==> config.mk <==
export PLATFORM = ihp-sg13g2
export DESIGN_NAME = sequencia_multi_flat
export DESIGN_NICKNAME = d
export VERILOG_FILES = /design/src/rtl/sequencia_pkg.sv /design/src/rtl/sequencia_multi_if.sv /design/src/rtl/seq_match_slot.sv /design/src/rtl/sequencia_multi.sv /design/src/flat_wrapper.sv
export SDC_FILE = /design/constraint.sdc
export NUM_CORES = 1
export LEC_CHECK = 0
export BUFFER_PORTS_ARGS = -buffer_cell sg13g2_buf_2
export CAP_MARGIN = 20
export CORE_MARGIN = 17
export CORE_UTILIZATION = 40
export CTS_CLUSTER_SIZE = 5
export DETAILED_ROUTE_END_ITERATION = 10
export HOLD_SLACK_MARGIN = 0.05
export PLACE_DENSITY_LB_ADDON = 0.12
export SYNTH_ARGS = -nofsm -noshare
export SYNTH_HDL_FRONTEND = slang
export SYNTH_SLANG_ARGS = --single-unit
==> constraint.sdc <==
create_clock -name clk -period 1.3 [get_ports clk]
set_input_delay 0.26 -clock clk [delete_from_list [all_inputs] [get_ports clk]]
set_output_delay 0.26 -clock clk [all_outputs]
set_load 0.005 [all_outputs]
==> src/rtl/sequencia_pkg.sv <==
// Shared types and helpers for the multi-pattern serial detector.
// Optional build macro used by the top level: SEQUENCIA_NO_OVERLAP_EN.
package sequencia_pkg;

    typedef enum logic [1:0] {
        IDLE       = 2'd0,
        RECEBENDO  = 2'd1,
        ENCONTRADO = 2'd2
    } state_t;

    localparam logic MODE_STOP = 1'b0;
    localparam logic MODE_CONT = 1'b1;

    // Slot index width; a single slot still needs a 1-bit index port.
    function automatic int pat_idx_w(input int n_pat);
        if (n_pat <= 2) begin
            return 1;
        end else begin
            return $clog2(n_pat);
        end
    endfunction

endpackage

==> src/rtl/sequencia_multi_if.sv <==
// Control/data bundle between the bit source, the control FSM and the detector.
interface sequencia_multi_if #(
    parameter int WIDTH = 8,
    parameter int N_PAT = 2,
    parameter int CNT_W = 8
);
    localparam int PAT_IDX_W = sequencia_pkg::pat_idx_w(N_PAT);

    logic                 setar_palavra;
    logic [PAT_IDX_W-1:0] sel_pat;
    logic [WIDTH-1:0]     palavra;
    logic [WIDTH-1:0]     mascara;
    logic                 start;
    logic                 parar;
    logic                 modo;
    logic                 bit_in;
    logic                 encontrado;
    logic [PAT_IDX_W-1:0] indice_match;
    logic [CNT_W-1:0]     contagem;
    logic                 ocupado;

    modport master (
        output setar_palavra, sel_pat, palavra, mascara, start, parar, modo, bit_in,
        input  encontrado, indice_match, contagem, ocupado
    );

    modport slave (
        input  setar_palavra, sel_pat, palavra, mascara, start, parar, modo, bit_in,
        output encontrado, indice_match, contagem, ocupado
    );

endinterface

==> src/rtl/seq_match_slot.sv <==
// One pattern slot: stored pattern and compare mask plus the masked window compare.
module seq_match_slot #(
    parameter int WIDTH = 8
) (
    input  logic             clk,
    input  logic             rst_n,
    input  logic             we,
    input  logic [WIDTH-1:0] palavra,
    input  logic [WIDTH-1:0] mascara,
    input  logic [WIDTH-1:0] data,
    output logic             hit
);
    logic [WIDTH-1:0] pat_r;
    logic [WIDTH-1:0] mask_r;

    // Pattern/mask storage, written only when this slot is selected.
    always_ff @(posedge clk or negedge rst_n) begin
        if (!rst_n) begin
            pat_r  <= {WIDTH{1'b0}};
            mask_r <= {WIDTH{1'b0}};
        end else if (we) begin
            pat_r  <= palavra;
            mask_r <= mascara;
        end else begin
            pat_r  <= pat_r;
            mask_r <= mask_r;
        end
    end

    assign hit = (((data ^ pat_r) & mask_r) == {WIDTH{1'b0}});

endmodule

==> src/rtl/sequencia_multi.sv <==
// Multi-pattern serial detector: FSM, shift window, priority encoder and hit counter.
// Build macro SEQUENCIA_NO_OVERLAP_EN makes continuous-mode hits non-overlapping.
module sequencia_multi
    import sequencia_pkg::*;
#(
    parameter int WIDTH = 8,
    parameter int N_PAT = 2,
    parameter int CNT_W = 8
) (
    input  logic              clk,
    input  logic              rst_n,
    sequencia_multi_if.slave  bus
);
    localparam int PAT_IDX_W = pat_idx_w(N_PAT);
    localparam int FILL_W    = $clog2(WIDTH + 1);
    localparam logic [FILL_W-1:0] FILL_FULL = FILL_W'(WIDTH);

    state_t               state_r;
    // Only the newest WIDTH-1 bits are kept; the incoming bit completes the window.
    logic [WIDTH-2:0]     sr_r;
    logic [FILL_W-1:0]    fill_r;
    logic                 modo_r;
    logic                 encontrado_r;
    logic [PAT_IDX_W-1:0] indice_r;
    logic [CNT_W-1:0]     contagem_r;
    logic                 ocupado_r;

    logic [WIDTH-1:0]     nxt_s;
    logic [FILL_W-1:0]    fill_inc_s;
    logic [N_PAT-1:0]     hit_vec_s;
    logic [PAT_IDX_W-1:0] idx_s;
    logic                 match_s;
    logic [CNT_W-1:0]     cnt_inc_s;

    assign nxt_s      = {sr_r, bus.bit_in};
    assign fill_inc_s = (fill_r == FILL_FULL) ? FILL_FULL : fill_r + FILL_W'(1);
    assign match_s    = (|hit_vec_s) && (fill_inc_s == FILL_FULL);
    assign cnt_inc_s  = (&contagem_r) ? contagem_r : contagem_r + CNT_W'(1);

    for (genvar k = 0; k < N_PAT; k++) begin : g_slot
        seq_match_slot #(.WIDTH(WIDTH)) u_slot (
            .clk     (clk),
            .rst_n   (rst_n),
            .we      (bus.setar_palavra && (bus.sel_pat == PAT_IDX_W'(k))),
            .palavra (bus.palavra),
            .mascara (bus.mascara),
            .data    (nxt_s),
            .hit     (hit_vec_s[k])
        );
    end

    // Priority encoder: scanning downward leaves the lowest matching slot.
    always_comb begin
        idx_s = {PAT_IDX_W{1'b0}};
        for (int k = N_PAT - 1; k >= 0; k--) begin
            idx_s = hit_vec_s[k] ? PAT_IDX_W'(k) : idx_s;
        end
    end

    // Control FSM with registered outputs; setar/parar outrank start, which outranks shifting.
    always_ff @(posedge clk or negedge rst_n) begin
        if (!rst_n) begin
            state_r      <= IDLE;
            sr_r         <= {(WIDTH-1){1'b0}};
            fill_r       <= {FILL_W{1'b0}};
            modo_r       <= MODE_STOP;
            encontrado_r <= 1'b0;
            indice_r     <= {PAT_IDX_W{1'b0}};
            contagem_r   <= {CNT_W{1'b0}};
            ocupado_r    <= 1'b0;
        end else if (bus.setar_palavra || bus.parar) begin
            state_r      <= IDLE;
            sr_r         <= {(WIDTH-1){1'b0}};
            fill_r       <= {FILL_W{1'b0}};
            encontrado_r <= 1'b0;
            indice_r     <= {PAT_IDX_W{1'b0}};
            ocupado_r    <= 1'b0;
        end else if (bus.start) begin
            state_r      <= RECEBENDO;
            sr_r         <= (WIDTH-1)'(bus.bit_in);
            fill_r       <= FILL_W'(1);
            modo_r       <= bus.modo;
            encontrado_r <= 1'b0;
            indice_r     <= {PAT_IDX_W{1'b0}};
            contagem_r   <= {CNT_W{1'b0}};
            ocupado_r    <= 1'b1;
        end else begin
            case (state_r)
                RECEBENDO: begin
                    sr_r <= nxt_s[WIDTH-2:0];
                    if (match_s) begin
                        encontrado_r <= 1'b1;
                        indice_r     <= idx_s;
                        contagem_r   <= cnt_inc_s;
                        if (modo_r == MODE_STOP) begin
                            state_r   <= ENCONTRADO;
                            ocupado_r <= 1'b0;
                            fill_r    <= fill_inc_s;
                        end else begin
                            state_r   <= RECEBENDO;
                            ocupado_r <= 1'b1;
`ifdef SEQUENCIA_NO_OVERLAP_EN
                            fill_r    <= {FILL_W{1'b0}};
`else
                            fill_r    <= fill_inc_s;
`endif
                        end
                    end else begin
                        encontrado_r <= 1'b0;
                        indice_r     <= {PAT_IDX_W{1'b0}};
                        fill_r       <= fill_inc_s;
                    end
                end
                IDLE: begin
                    state_r <= IDLE;
                end
                ENCONTRADO: begin
                    state_r <= ENCONTRADO;
                end
                default: begin
                    state_r      <= IDLE;
                    encontrado_r <= 1'b0;
                    ocupado_r    <= 1'b0;
                end
            endcase
        end
    end

    assign bus.encontrado   = encontrado_r;
    assign bus.indice_match = indice_r;
    assign bus.contagem     = contagem_r;
    assign bus.ocupado      = ocupado_r;

endmodule

==> src/flat_wrapper.sv <==
// flat-port wrapper written by rule: the top's interface ports become plain ports
module sequencia_multi_flat import sequencia_pkg::*;
#(
    parameter int WIDTH = 8,
    parameter int N_PAT = 2,
    parameter int CNT_W = 8
)
  (clk, rst_n, bus_setar_palavra, bus_sel_pat, bus_palavra, bus_mascara, bus_start, bus_parar, bus_modo, bus_bit_in, bus_encontrado, bus_indice_match, bus_contagem, bus_ocupado);
  sequencia_multi_if #(.WIDTH(WIDTH), .N_PAT(N_PAT), .CNT_W(CNT_W)) bus_i ();
  input  logic clk;
  input  logic rst_n;
  input wire logic [$bits(bus_i.setar_palavra)-1:0] bus_setar_palavra;
  input wire logic [$bits(bus_i.sel_pat)-1:0] bus_sel_pat;
  input wire logic [$bits(bus_i.palavra)-1:0] bus_palavra;
  input wire logic [$bits(bus_i.mascara)-1:0] bus_mascara;
  input wire logic [$bits(bus_i.start)-1:0] bus_start;
  input wire logic [$bits(bus_i.parar)-1:0] bus_parar;
  input wire logic [$bits(bus_i.modo)-1:0] bus_modo;
  input wire logic [$bits(bus_i.bit_in)-1:0] bus_bit_in;
  output wire logic [$bits(bus_i.encontrado)-1:0] bus_encontrado;
  output wire logic [$bits(bus_i.indice_match)-1:0] bus_indice_match;
  output wire logic [$bits(bus_i.contagem)-1:0] bus_contagem;
  output wire logic [$bits(bus_i.ocupado)-1:0] bus_ocupado;
  assign bus_i.setar_palavra = bus_setar_palavra;
  assign bus_i.sel_pat = bus_sel_pat;
  assign bus_i.palavra = bus_palavra;
  assign bus_i.mascara = bus_mascara;
  assign bus_i.start = bus_start;
  assign bus_i.parar = bus_parar;
  assign bus_i.modo = bus_modo;
  assign bus_i.bit_in = bus_bit_in;
  assign bus_encontrado = bus_i.encontrado;
  assign bus_indice_match = bus_i.indice_match;
  assign bus_contagem = bus_i.contagem;
  assign bus_ocupado = bus_i.ocupado;
  sequencia_multi #(.WIDTH(WIDTH), .N_PAT(N_PAT), .CNT_W(CNT_W)) u_core (.clk(clk), .rst_n(rst_n), .bus(bus_i));
endmodule
## After elaboration in Yosys (flattened, before gate mapping)

Cells that the tools add are included.

- Flip-flop bits (word level): 57

- $add $sub $neg: 2
- Equality and inequality tests: 7
- Mux-type cells: 31
- Bitwise logic cells: 6
- Reduce and logical (&&, ||, !) cells: 16

Operators with widths:

| kind | count |
|---|---|
| 8-bit two-way mux | 4 |
| 7-bit two-way mux | 3 |
| 8-bit AND | 2 |
| 8-bit logical NOT | 2 |
| 4-bit two-way mux | 4 |
| 8-bit XOR | 2 |
| 1-bit two-way mux | 13 |
| 8-bit by 1-bit adder with 8-bit output, second input constant | 1 |
| 4-bit == test, second input constant | 2 |
| 2-bit two-way mux | 4 |
| 8-bit AND reduction | 1 |
| 4-bit by 1-bit adder with 4-bit output, second input constant | 1 |
| 4-bit by 2-bit inequality test with 1-bit output, second input constant | 1 |
| 1-bit case mux with 2 select lines | 2 |
| 2-bit case mux with 2 select lines | 1 |
| 2-bit AND reduction | 2 |
| 4-bit AND reduction | 1 |
| 2-bit nonzero test | 2 |
| 2-bit OR reduction | 2 |
| 1-bit logical AND | 3 |
| 3-bit by 1-bit inequality test with 1-bit output, second input constant | 1 |
| 3-bit nonzero test | 1 |
| 2-bit by 1-bit == test with 1-bit output, second input constant | 1 |
| 2-bit == test, second input constant | 1 |
| 4 further kinds | 5 |

## Depth between registers and ports, before layout

Gate-level depths: netlist of the first run.

- Depth in word-level cells: 9
- Gate-level depth with buffers: 7
- Depth with buffers taken out: 6

## By module

From an unflattened synthesis of the first run, not the netlist that was laid out.

- Cell total of the unflattened synthesis: 241
- Area, all modules: 4,927.5 um^2

By module, submodules not included:

| module | instances | cells each | area each (um^2) |
|---|---|---|---|
| seq_match_slot | 2 | 47 | 1,295.3 |
| sequencia_multi | 1 | 147 | 2,336.8 |

## Worst setup path before layout of the first run

Ideal clock, no wire load.

- Kind: input to register
- Start point: in bus_bit_in
- End point: reg u_core.contagem_r[2] (netlist: u_core.bus.contagem[2])
- Library setup time: 0.122 ns
- Data arrival time: 1.133 ns
- Required time: 1.178 ns
- Setup slack: 0.045 ns
- Stages: 6
- Path through: xor2_1 a22oi_1 nand4_1 a221oi_1 and2_1 o21ai_1

- Word-level cells in the longest chain between the ends: 7
- Elaborated cells on any way between the ends: 10
- Classes of those cells: bitwise: 4; reduce/logical: 6

Ends and longest elaborated chain:

| what | RTL line | RTL |
|---|---|---|
| start, declared | flat_wrapper.sv:19 | `input wire logic [$bits(bus_i.bit_in)-1:0] bus_bit_in;` |
| 8-bit XOR | seq_match_slot.sv:30 | `assign hit = (((data ^ pat_r) & mask_r) == {WIDTH{1'b0}});` |
| 8-bit AND | seq_match_slot.sv:30 |  |
| 8-bit logical NOT | seq_match_slot.sv:30 |  |
| 2-bit OR reduction * | sequencia_multi.sv:37 | `assign match_s = (\|hit_vec_s) && (fill_inc_s == FILL_FULL);` |
| 1-bit logical AND * | sequencia_multi.sv:37 |  |
| 2-bit nonzero test (no line) * | - |  |
| 4-bit AND reduction (no line) * | - |  |
| end signal, assigned | sequencia_multi.sv:69 | `contagem_r <= {CNT_W{1'b0}};` |
| end signal, assigned | sequencia_multi.sv:85 | `contagem_r <= {CNT_W{1'b0}};` |
| end signal, assigned | sequencia_multi.sv:94 | `contagem_r <= cnt_inc_s;` |
| end, declared | sequencia_multi.sv:25 | `logic [CNT_W-1:0] contagem_r;` |

Mark *: on every way between the ends. The rest lies on a longest branch, timed or not.
A chain may end at the register's enable or synchronous reset.

## Worst setup path in the final report of the first run

- Start point: reg u_core.sr_r[1]
- End point: reg u_core.contagem_r[2] (netlist: u_core.bus.contagem[2])

- Word-level cells in the longest chain between the ends: 7
- Elaborated cells on any way between the ends: 10
- Classes of those cells: bitwise: 4; reduce/logical: 6

Ends and longest elaborated chain:

| what | RTL line | RTL |
|---|---|---|
| start, declared | sequencia_multi.sv:20 | `logic [WIDTH-2:0] sr_r;` |
| start signal, assigned | sequencia_multi.sv:64 | `sr_r <= {(WIDTH-1){1'b0}};` |
| start signal, assigned | sequencia_multi.sv:73 | `sr_r <= {(WIDTH-1){1'b0}};` |
| start signal, assigned | sequencia_multi.sv:80 | `sr_r <= (WIDTH-1)'(bus.bit_in);` |
| 8-bit XOR | seq_match_slot.sv:30 |  |
| 8-bit AND | seq_match_slot.sv:30 |  |
| 8-bit logical NOT | seq_match_slot.sv:30 |  |
| 2-bit OR reduction * | sequencia_multi.sv:37 |  |
| 1-bit logical AND * | sequencia_multi.sv:37 |  |
| 2-bit nonzero test (no line) * | - |  |
| 4-bit AND reduction (no line) * | - |  |

Marks and branches as above.

==> flow_summary.json, run 1 <==
{
  "failed_checks": "fanout limit",
  "place_area_um2": 5336,
  "arrival_ps": 1500,
  "p_leak_nw": 385.3,
  "required_ps": 1520,
  "syn_nets": 258,
  "clk_path_buf_depth": 2,
  "port_buffers": 34,
  "synthTopCellsByCount": "57 x dfrbpq_1, 33 x mux2_1, 21 x nand2_1, 19 x a21oi_1, 18 x xor2_1",
  "area_growth_syn_to_layout_pct": 22.67,
  "avgSynthCellArea_um2": 20.42,
  "cap_violations": 0,
  "fin_setup_tns_ps": 0,
  "post_drt_wl_per_cell_um": 26.08,
  "nets": 347,
  "synth_top_area_share_pct": 58.43,
  "grt_usage_pct": 6.292,
  "drv_fanout": 1,
  "drc": 0,
  "seq_area_frac_synth_pct": 58.43,
  "netlist_instances": 234,
  "fin_skew_ps": 7.745,
  "worstSetupPathType": "flop to flop",
  "core_area_um2": 11530,
  "fp.dieArea_um2": 20540,
  "via_per_inst": 5.985,
  "path_cells": "xor2_1, a22oi_1, nand4_1, buf_4, a221oi_1, buf_2, and2_1, o21ai_1",
  "die_h_um": 143.3,
  "path_max_fanout": 4,
  "stdcell_area_um2": 5862,
  "hold_buffers": 0,
  "path_delay_family": "compound AO/OA/AOI/OAI gates",
  "finalWorstPathRequiredPeriod_ps": 1284,
  "hp-class": "input port to flop",
  "cts_buffers": 17,
  "nFillCells": 668,
  "die_w_um": 143.3,
  "hold-worst-slack_ps": 121.2,
  "clk_latency_ps": 330,
  "p_total_w": 0.004402,
  "synth-main-ff-cell": "dfrbpq_1",
  "grt_first_pass_wirelength_mm": 13.90,
  "drtPass1Iterations": 4,
  "drt_wl_total_mm": 8.553,
  "synth_area_leaders": "dfrbpq_1 58%, mux2_1 13%, xor2_1 5.5%",
  "rows": 28,
  "synth.most_common_cell": "dfrbpq_1",
  "initial_core_util_pct": 41.44,
  "crit_slowest_cell": "dfrbpq_2",
  "globalplace.congestion": 0.4706,
  "wl_metal3_mm": 3.800,
  "hold_viol": 0,
  "setup_viol": 0,
  "yosysUniqueCellTypes": 24,
  "startpoint_type": "flop",
  "num_antenna_cells": 0,
  "p_switching_w": 0.0007327,
  "layout-drive-gt1-share_pct": 21.65,
  "dp.final_hpwl_mm": 6.375,
  "tightest_slew_ps": 236.2,
  "grt_max_degree": 17,
  "power_frac_clock_pct": 33.2,
  "tap_cells": 0,
  "wl_metal2_mm": 4.639,
  "ir_drop_v": 0.007348,
  "antenna_found_initial": 0,
  "max_freq_mhz": 778.6,
  "yosys.area.top_type": "dfrbpq_1",
  "ant_nets": 0,
  "p_sw_share_pct": 16.64,
  "cts_tree": "done",
  "cellPowerDensity_nw_per_um2": 751.0,
  "cts-root-buf": "buf_4",
  "outcome": "finished, violations left",
  "gr-total-overflow": 0,
  "p_int_w": 0.003669,
  "clkSlewWorstSetupHoldPaths_ps": 30,
  "seqCellArea_um2": 2803,
  "wl_metal4_um": 112,
  "critPathMaxStageDelay_ps": 210,
  "path_buf_inv": 2,
  "drt_first_iter_violations": 143,
  "ys_seq_elements": 57,
  "grt_pass1_vias": 2120,
  "rsz0062_at_grt": "yes",
  "syn_area_um2": 4779,
  "utilization_pct": 50.83,
  "sequentialPowerShare_pct": 59.3,
  "maxSlewHeadroom_pct": 90.58,
  "min_period_over_period_pct": 98.80,
  "yosys_warnings": 1,
  "power_frac_comb_pct": 7.5,
  "report.final.slew_viol_count": 0,
  "ctsHtreeMaxLevel": 4,
  "num_io_pins": 35,
  "end_kind": "flop",
  "vias": 1963,
  "multi_input_area_um2": 1920,
  "cts_sinks": 57
}
## area by class of cell
class	instances	share of cell area [%]
clock inverters	7	0.6500
clock buffers	17	6.685
multi-input cells	162	32.75
flip-flops and latches	57	47.82
inverters	8	0.7428
repair buffers	77	11.36
## final timing paths
path | depth (start not counted) | to | from | slack [ps]
max | 8 | u_core.bus.contagem[2] | u_core.sr_r[1] | 20
min | 2 | u_core.modo_r | bus_modo | 120
max reg2reg | 8 | u_core.bus.contagem[2] | u_core.sr_r[1] | 20
min reg2reg | 2 | u_core.bus.contagem[7] | u_core.bus.contagem[7] | 310
max in group asynchronous | 3 | u_core.g_slot[0].u_slot.pat_r[6] | rst_n | 780
min in group asynchronous | 1 | u_core.sr_r[1] | rst_n | 190
## metrics by stage
stage | instances | setup slack, ps
after floorplan | 234 | 45.16
after global placement | 298 | -38.90
after detailed placement | 298 | -118.6
after CTS | 323 | 3.727
after global routing | 328 | -73.19
final | 328 | 15.59
## timing repair
action | 4_1_cts | 5_1_grt
setup buffers | 1 | 5
pin swaps | 6 | 12
setup endpoints to repair | 6 | 12
resized for setup | 4 | 8
## power groups by stage
stage	clock (W)	combinational, W	sequential [W]
detailed placement	0	0.000323	0.00263
finish	0.00146	0.000331	0.00261
floorplan	0	0.000190	0.00261
global placement	0	0.000321	0.00263
global route	0.00157	0.000366	0.00263
CTS	0.00149	0.000327	0.00261
## sequential cells by signal (all words and copies together), names as in the netlist
name,cells
u_core.g_slot.u_slot.mask_r,16
u_core.bus.indice_match,1
u_core.sr_r,7
u_core.g_slot.u_slot.pat_r,16
u_core.bus.ocupado,1
u_core.bus.contagem,8
u_core.bus.encontrado,1
u_core.state_r,2
u_core.modo_r,1
u_core.fill_r,4
## cells by family after synthesis
| logic type | after synthesis | share of synthesized area (%) |
|---|---|---|
| muxes | 33 | 12.53 |
| buffers and inverters | 15 | 1.974 |
| DFF | 57 | 58.43 |
| AOI/OAI and AO/OA | 44 | 9.407 |
| and+or+nand+nor | 65 | 11.58 |
| xor gates and xnor gates | 20 | 6.075 |
## worst reg2reg max path, delay by kind of cell, from the launching register on
kind | cells | stage delay (ps)
XOR/XNOR | 1 | 110
buffers and inverters | 2 | 260
flip-flops | 1 | 210
AO/OA/AOI/OAI | 3 | 300
AND/OR/NAND/NOR | 2 | 280
## metal layers
metal	track usage, %	vias up	share of wire, %
Metal1	-	1056	-
Metal3	10.18	21	44
Metal5	0	-	0
Metal2	15.58	886	54
Metal4	0	0	1.3
## placed cells by master, fill, tap and decap left out, types with 2 or more instances in the layout
cell type,synthesis,final
o21ai_1,7,7
buf_1,7,35
and3_1,2,2
nand2_1,21,20
nor2b_1,2,2
xor2_1,18,18
a21o_1,4,4
and2_1,5,5
dfrbpq_1,57,51
a21oi_1,19,16
inv_1,8,15
nor3_1,3,2
buf_2,0,38
buf_8,0,17
nor2_1,14,14
a21oi_2,0,3
nand2b_1,2,2
nand3_1,7,7
nand4_1,5,5
xnor2_1,2,2
buf_4,0,4
a22oi_1,11,11
mux2_1,33,33
dfrbpq_2,0,6
a221oi_1,3,3
Power figures use the tool's default switching activity.
==> inputs of run 2 (changes only) <==
CAP_MARGIN = default   (was 20)
GPL_TIMING_DRIVEN = 0   (was default)
==> run 2 against run 1 <==
Net effect:
- the flow still finishes with violations (fanout limit)
- sequential cell count stayed put
- worst hold slack better by 2.9 ps
- combinational power is 2% lower
- non-clock buffer count is 12 lower
- first-iteration DRC count is 45% lower
- sequential share of layout area is 0.92 points higher
- setup slack worse by 2.0 ps
- clock skew is 4.1 ps lower
- sequential power hardly changed
==> flow_summary.json, run 2 (synthesized netlist as in run 1, its figures left out) <==
{
  "outcome": "finished, violations left",
  "failed_checks": "fanout limit",
  "rows": 28,
  "ant_nets": 0,
  "cts_tree": "done",
  "gr-total-overflow": 0,
  "gr-usage-metal2_pct": 15.69,
  "cap_violations": 0,
  "min_period_over_period_pct": 98.95,
  "nFillCells": 680,
  "area_growth_syn_to_layout_pct": 20.50,
  "hold_start": "bus_modo",
  "worstSetupPathType": "flop to flop",
  "critPathMaxStageDelay_ps": 200,
  "hp-class": "input port to flop",
  "report.final.slew_viol_count": 0,
  "post_drt_wl_per_cell_um": 28.08,
  "port_buffers": 34,
  "cts_sinks": 57,
  "clk_path_buf_depth": 2,
  "arrival_ps": 1500,
  "ctsHtreeMaxLevel": 4,
  "fin_skew_ps": 3.661,
  "hold_buffers": 0,
  "path_max_fanout": 4,
  "tightest_slew_ps": 298.7,
  "max_freq_mhz": 777.4,
  "hold_viol": 0,
  "layout-drive-gt1-share_pct": 21.84,
  "r2r_start": "u_core.sr_r[3]",
  "startpoint_type": "flop",
  "clkSlewWorstSetupHoldPaths_ps": 30,
  "layout_common_cells": "49 x dfrbpq_1, 35 x buf_2, 33 x mux2_1, 28 x buf_1, 21 x nand2_1",
  "vias": 1960,
  "path_cells": "xor2_1, a22oi_1, nand4_1, buf_4, a221oi_1, buf_2, and2_2, o21ai_1",
  "maxSlewHeadroom_pct": 88.09,
  "clk_latency_ps": 330,
  "drtPass1Iterations": 4,
  "drv_fanout": 1,
  "required_ps": 1510,
  "place_area_um2": 5204,
  "final_common_cell": "dfrbpq_1",
  "drt_wl_total_mm": 8.874,
  "use_metal4_pct": 0,
  "die_w_um": 143.3,
  "cellPowerDensity_nw_per_um2": 761.5,
  "die_h_um": 143.3,
  "grt_usage_pct": 6.248,
  "ir_drop_v": 0.008247,
  "finalWorstPathRequiredPeriod_ps": 1286,
  "rsz0062_at_grt": "yes",
  "grt_max_degree": 17,
  "gr-usage-metal3_pct": 9.935,
  "tap_cells": 0,
  "timing.critical_path.from": "u_core.sr_r[3]",
  "grt_first_pass_wirelength_mm": 13.67,
  "num_antenna_cells": 0,
  "globalplace.congestion": 0.4708,
  "setup_viol": 0,
  "cts_buffers": 17,
  "fp.dieArea_um2": 20540,
  "dp.final_hpwl_mm": 6.503,
  "initial_core_util_pct": 41.44,
  "grt_pass1_vias": 2115,
  "antenna_found_initial": 0,
  "drt_first_iter_violations": 79,
  "grt.busiest_layer": "Metal2",
  "stdcell_area_um2": 5759,
  "p_leak_nw": 391.4,
  "crit_slowest_cell": "dfrbpq_2",
  "core_area_um2": 11530,
  "num_io_pins": 35,
  "cts-root-buf": "buf_4",
  "end_kind": "flop",
  "via_per_inst": 6.203,
  "nets": 335,
  "utilization_pct": 49.94,
  "hold-worst-slack_ps": 124.2,
  "drc": 0
}
## run 2: changes by cell type in the layout (fill, tap and decap cells not counted), sizes merged
cell	previous run	this run
buf	94	82
## run 2: stage by stage
step	power [W]	setup TNS (ps)	setup slack (ps)	cells
after floorplan	0.002802	0	45.16	234
after global placement	0.002923	-4315	-391.3	268
after detailed placement	0.002935	-4802	-385.3	284
after CTS	0.004417	0	4.823	312
after global routing	0.004554	-198.7	-69.59	316
final	0.004385	0	13.59	316
## run 2: where the power goes
group | switching [W] | internal (W)
registers | 0.0000673 | 0.00255
logic | 0.000148 | 0.000177
clock network | 0.000505 | 0.000940
total | 0.000721 | 0.00366
## run 2: cell type report
| cell class | count | area (µm²) | area share (%) |
|---|---|---|---|
| clock inverter | 7 | 38.10 | 0.6616 |
| buffer | 7 | 50.80 | 0.8822 |
| inverter | 8 | 43.55 | 0.7561 |
| sequential | 57 | 2807 | 48.74 |
| clock buffer | 17 | 391.9 | 6.805 |
| multi-input combinational | 162 | 1929 | 33.49 |
| timing repair buffer | 58 | 499.0 | 8.664 |
## run 2: what timing repair did
| item | in CTS | in global routing |
|---|---|---|
| setup buffers | 4 | 4 |
| gates resized for setup | 3 | 11 |
| setup endpoints to repair | 12 | 8 |
| pin swaps | 4 | 11 |
## run 2: worst paths after layout
path | end | slack [ps] | cells past startpoint
max | u_core.bus.contagem[2] | 10 | 8
min | u_core.modo_r | 120 | 2
max reg2reg | u_core.bus.contagem[2] | 10 | 8
min reg2reg | u_core.bus.contagem[0] | 320 | 2
max in group asynchronous | u_core.g_slot[1].u_slot.mask_r[6] | 630 | 3
min in group asynchronous | u_core.sr_r[5] | 260 | 2
## run 2: critical path, delay by kind of cell (launching register included)
family | cells | cell delay, ps
compound gates | 3 | 340
buf+inv | 2 | 260
simple gates | 2 | 250
flops | 1 | 200
xor+xnor | 1 | 110
## run 2: metal layers
layer,vias up,wire [µm]
Metal1,1037,-
Metal3,26,3872
Metal2,894,4904
Metal5,-,15
Metal4,3,82
==> inputs of run 3 (changes only) <==
SETUP_SLACK_MARGIN = 0.1   (was default)
==> run 3 against run 2 <==
Net effect:
- the flow still finishes with violations (fanout limit)
- routed wire length is 0.18% higher
- core utilization is 0.50 points higher
- power is 0.43% higher
- clock skew is 4.6 ps higher
- final cell count is 2.2% higher
- setup slack better by 28 ps
- combinational power is 2% higher
- final area is 1.0% higher
- maximum frequency is 2.3% higher
- critical path type unchanged
==> flow_summary.json, run 3 (synthesized netlist as in run 1, its figures left out) <==
{
  "outcome": "finished, violations left",
  "failed_checks": "fanout limit",
  "place_area_um2": 5196,
  "path_buf_inv": 2,
  "cts_tree": "done",
  "report.final.slew_viol_count": 0,
  "p_int_w": 0.003672,
  "setup_viol": 0,
  "stdcell_area_um2": 5817,
  "layout_common_cells": "49 x dfrbpq_1, 40 x buf_2, 33 x mux2_1, 30 x buf_1, 20 x nand2_1",
  "nFillCells": 667,
  "min_period_over_period_pct": 96.77,
  "initial_core_util_pct": 41.44,
  "p_leak_nw": 390.2,
  "drv_fanout": 1,
  "core_area_um2": 11530,
  "grt_usage_pct": 6.233,
  "worstSetupPathType": "flop to flop",
  "drc": 0,
  "tap_cells": 0,
  "use_metal4_pct": 0,
  "crit_slowest_cell": "dfrbpq_2",
  "globalplace.congestion": 0.4567,
  "cts_buffers": 17,
  "max_freq_mhz": 794.9,
  "seqCellArea_um2": 2807,
  "cap_violations": 0,
  "nets": 342,
  "gr-total-overflow": 0,
  "drt_wl_total_mm": 8.890,
  "ir_drop_v": 0.01434,
  "rrSetupSlack_ps": 40,
  "path_delay_family": "compound AO/OA/AOI/OAI gates",
  "die_w_um": 143.3,
  "p_switching_w": 0.0007316,
  "grt_first_pass_wirelength_mm": 13.54,
  "via_per_inst": 6.077,
  "finalWorstPathRequiredPeriod_ps": 1258,
  "place_inst": 283,
  "gr-usage-metal2_pct": 15.47,
  "layout-drive-gt1-share_pct": 22.91,
  "die_h_um": 143.3,
  "cts_sinks": 57,
  "ctsHtreeMaxLevel": 4,
  "clk_latency_ps": 330,
  "gr-usage-metal3_pct": 10.06,
  "required_ps": 1510,
  "fin_cells": 323,
  "hp-class": "input port to flop",
  "power_frac_comb_pct": 7.5,
  "end_kind": "flop",
  "drt_first_iter_violations": 97,
  "port_buffers": 34,
  "grt.busiest_layer": "Metal2",
  "path_max_fanout": 4,
  "vias": 1963,
  "p_sw_share_pct": 16.61,
  "final_common_cell": "dfrbpq_1",
  "grt_pass1_vias": 2100,
  "grt_max_degree": 17,
  "clkSlewWorstSetupHoldPaths_ps": 30,
  "power_frac_clock_pct": 33.2,
  "fp.dieArea_um2": 20540,
  "maxSlewHeadroom_pct": 88.33,
  "tightest_slew_ps": 292.5,
  "ant_nets": 0,
  "arrival_ps": 1460,
  "dp.final_hpwl_mm": 6.526,
  "cellPowerDensity_nw_per_um2": 757.1,
  "fin_skew_ps": 8.290,
  "post_drt_wl_per_cell_um": 27.52,
  "rows": 28,
  "area_growth_syn_to_layout_pct": 21.72,
  "num_io_pins": 35,
  "critPathMaxStageDelay_ps": 190,
  "sequentialPowerShare_pct": 59.3,
  "num_antenna_cells": 0,
  "startpoint_type": "flop",
  "clk_path_buf_depth": 2,
  "hold_buffers": 0,
  "cts-root-buf": "buf_4",
  "antenna_found_initial": 0,
  "drtPass1Iterations": 4,
  "hold_viol": 0,
  "path_cells": "xor2_1, a22oi_1, nand4_1, buf_4, a221oi_1, buf_2, a21o_1, o21ai_1",
  "multi_input_area_um2": 1927,
  "rsz0062_at_grt": "yes"
}
[run 3: cell types whose count changed in the layout (fill, tap and decap cells not counted), sizes merged]
cell / previous run / this run
buf: 82 / 89
[run 3: area by class of cell]
cell class / instances / share of cell area [%]
Clock inverter: 7 / 0.6550
Timing Repair Buffer: 65 / 9.607
Sequential cell: 57 / 48.25
Buffer: 7 / 0.8734
Clock buffer: 17 / 6.737
Multi-Input combinational cell: 162 / 33.13
Inverter: 8 / 0.7486
[run 3: final timing paths]
| path | from | to | cells past startpoint |
|---|---|---|---|
| min in group asynchronous | rst_n | u_core.g_slot[1].u_slot.mask_r[4] | 2 |
| max in group asynchronous | rst_n | u_core.g_slot[0].u_slot.pat_r[4] | 4 |
| worst min-delay path | bus_modo | u_core.modo_r | 2 |
| worst max-delay path | u_core.sr_r[4] | u_core.bus.contagem[4] | 8 |
| worst min register to register | u_core.bus.encontrado | u_core.bus.encontrado | 2 |
| worst max register to register | u_core.sr_r[4] | u_core.bus.contagem[4] | 8 |
[run 3: per-layer routing]
layer,vias to the layer above,wire length (µm),share of wire (%)
Metal1,1054,-,-
Metal2,879,4873,55
Metal3,30,3886,44
Metal4,0,130,1.5
Metal5,-,0,0
[run 3: power by group through the flow]
| stage | combinational [W] | sequential [W] | clock [W] |
|---|---|---|---|
| 2_1_floorplan | 0.000190 | 0.00261 | 0 |
| 3_3_place_gp | 0.000286 | 0.00263 | 0 |
| 3_5_place_dp | 0.000301 | 0.00263 | 0 |
| 4_1_cts | 0.000323 | 0.00262 | 0.00148 |
| 5_1_grt | 0.000362 | 0.00263 | 0.00155 |
| 6_report | 0.000330 | 0.00261 | 0.00146 |
[run 3: per-stage QoR]
stage	power, W	utilization [%]	hold WS, ps	setup slack, ps	TNS [ps]
after CTS	0.004422	50.06	108.9	58.60	0
after detailed placement	0.002933	45.06	306.0	-354.3	-4060
after floorplan	0.002802	-	293.2	81.52	0
final	0.004404	50.44	123.3	42.04	0
after global placement	0.002919	44.12	307.2	-315.1	-3097
after global routing	0.004543	50.44	84.20	-27.85	-78.45
[run 3: repair_timing]
action,4_1_cts,5_1_grt
pin swaps,15,14
setup buffers,12,4
setup endpoints to repair,13,14
gates resized for setup,13,6
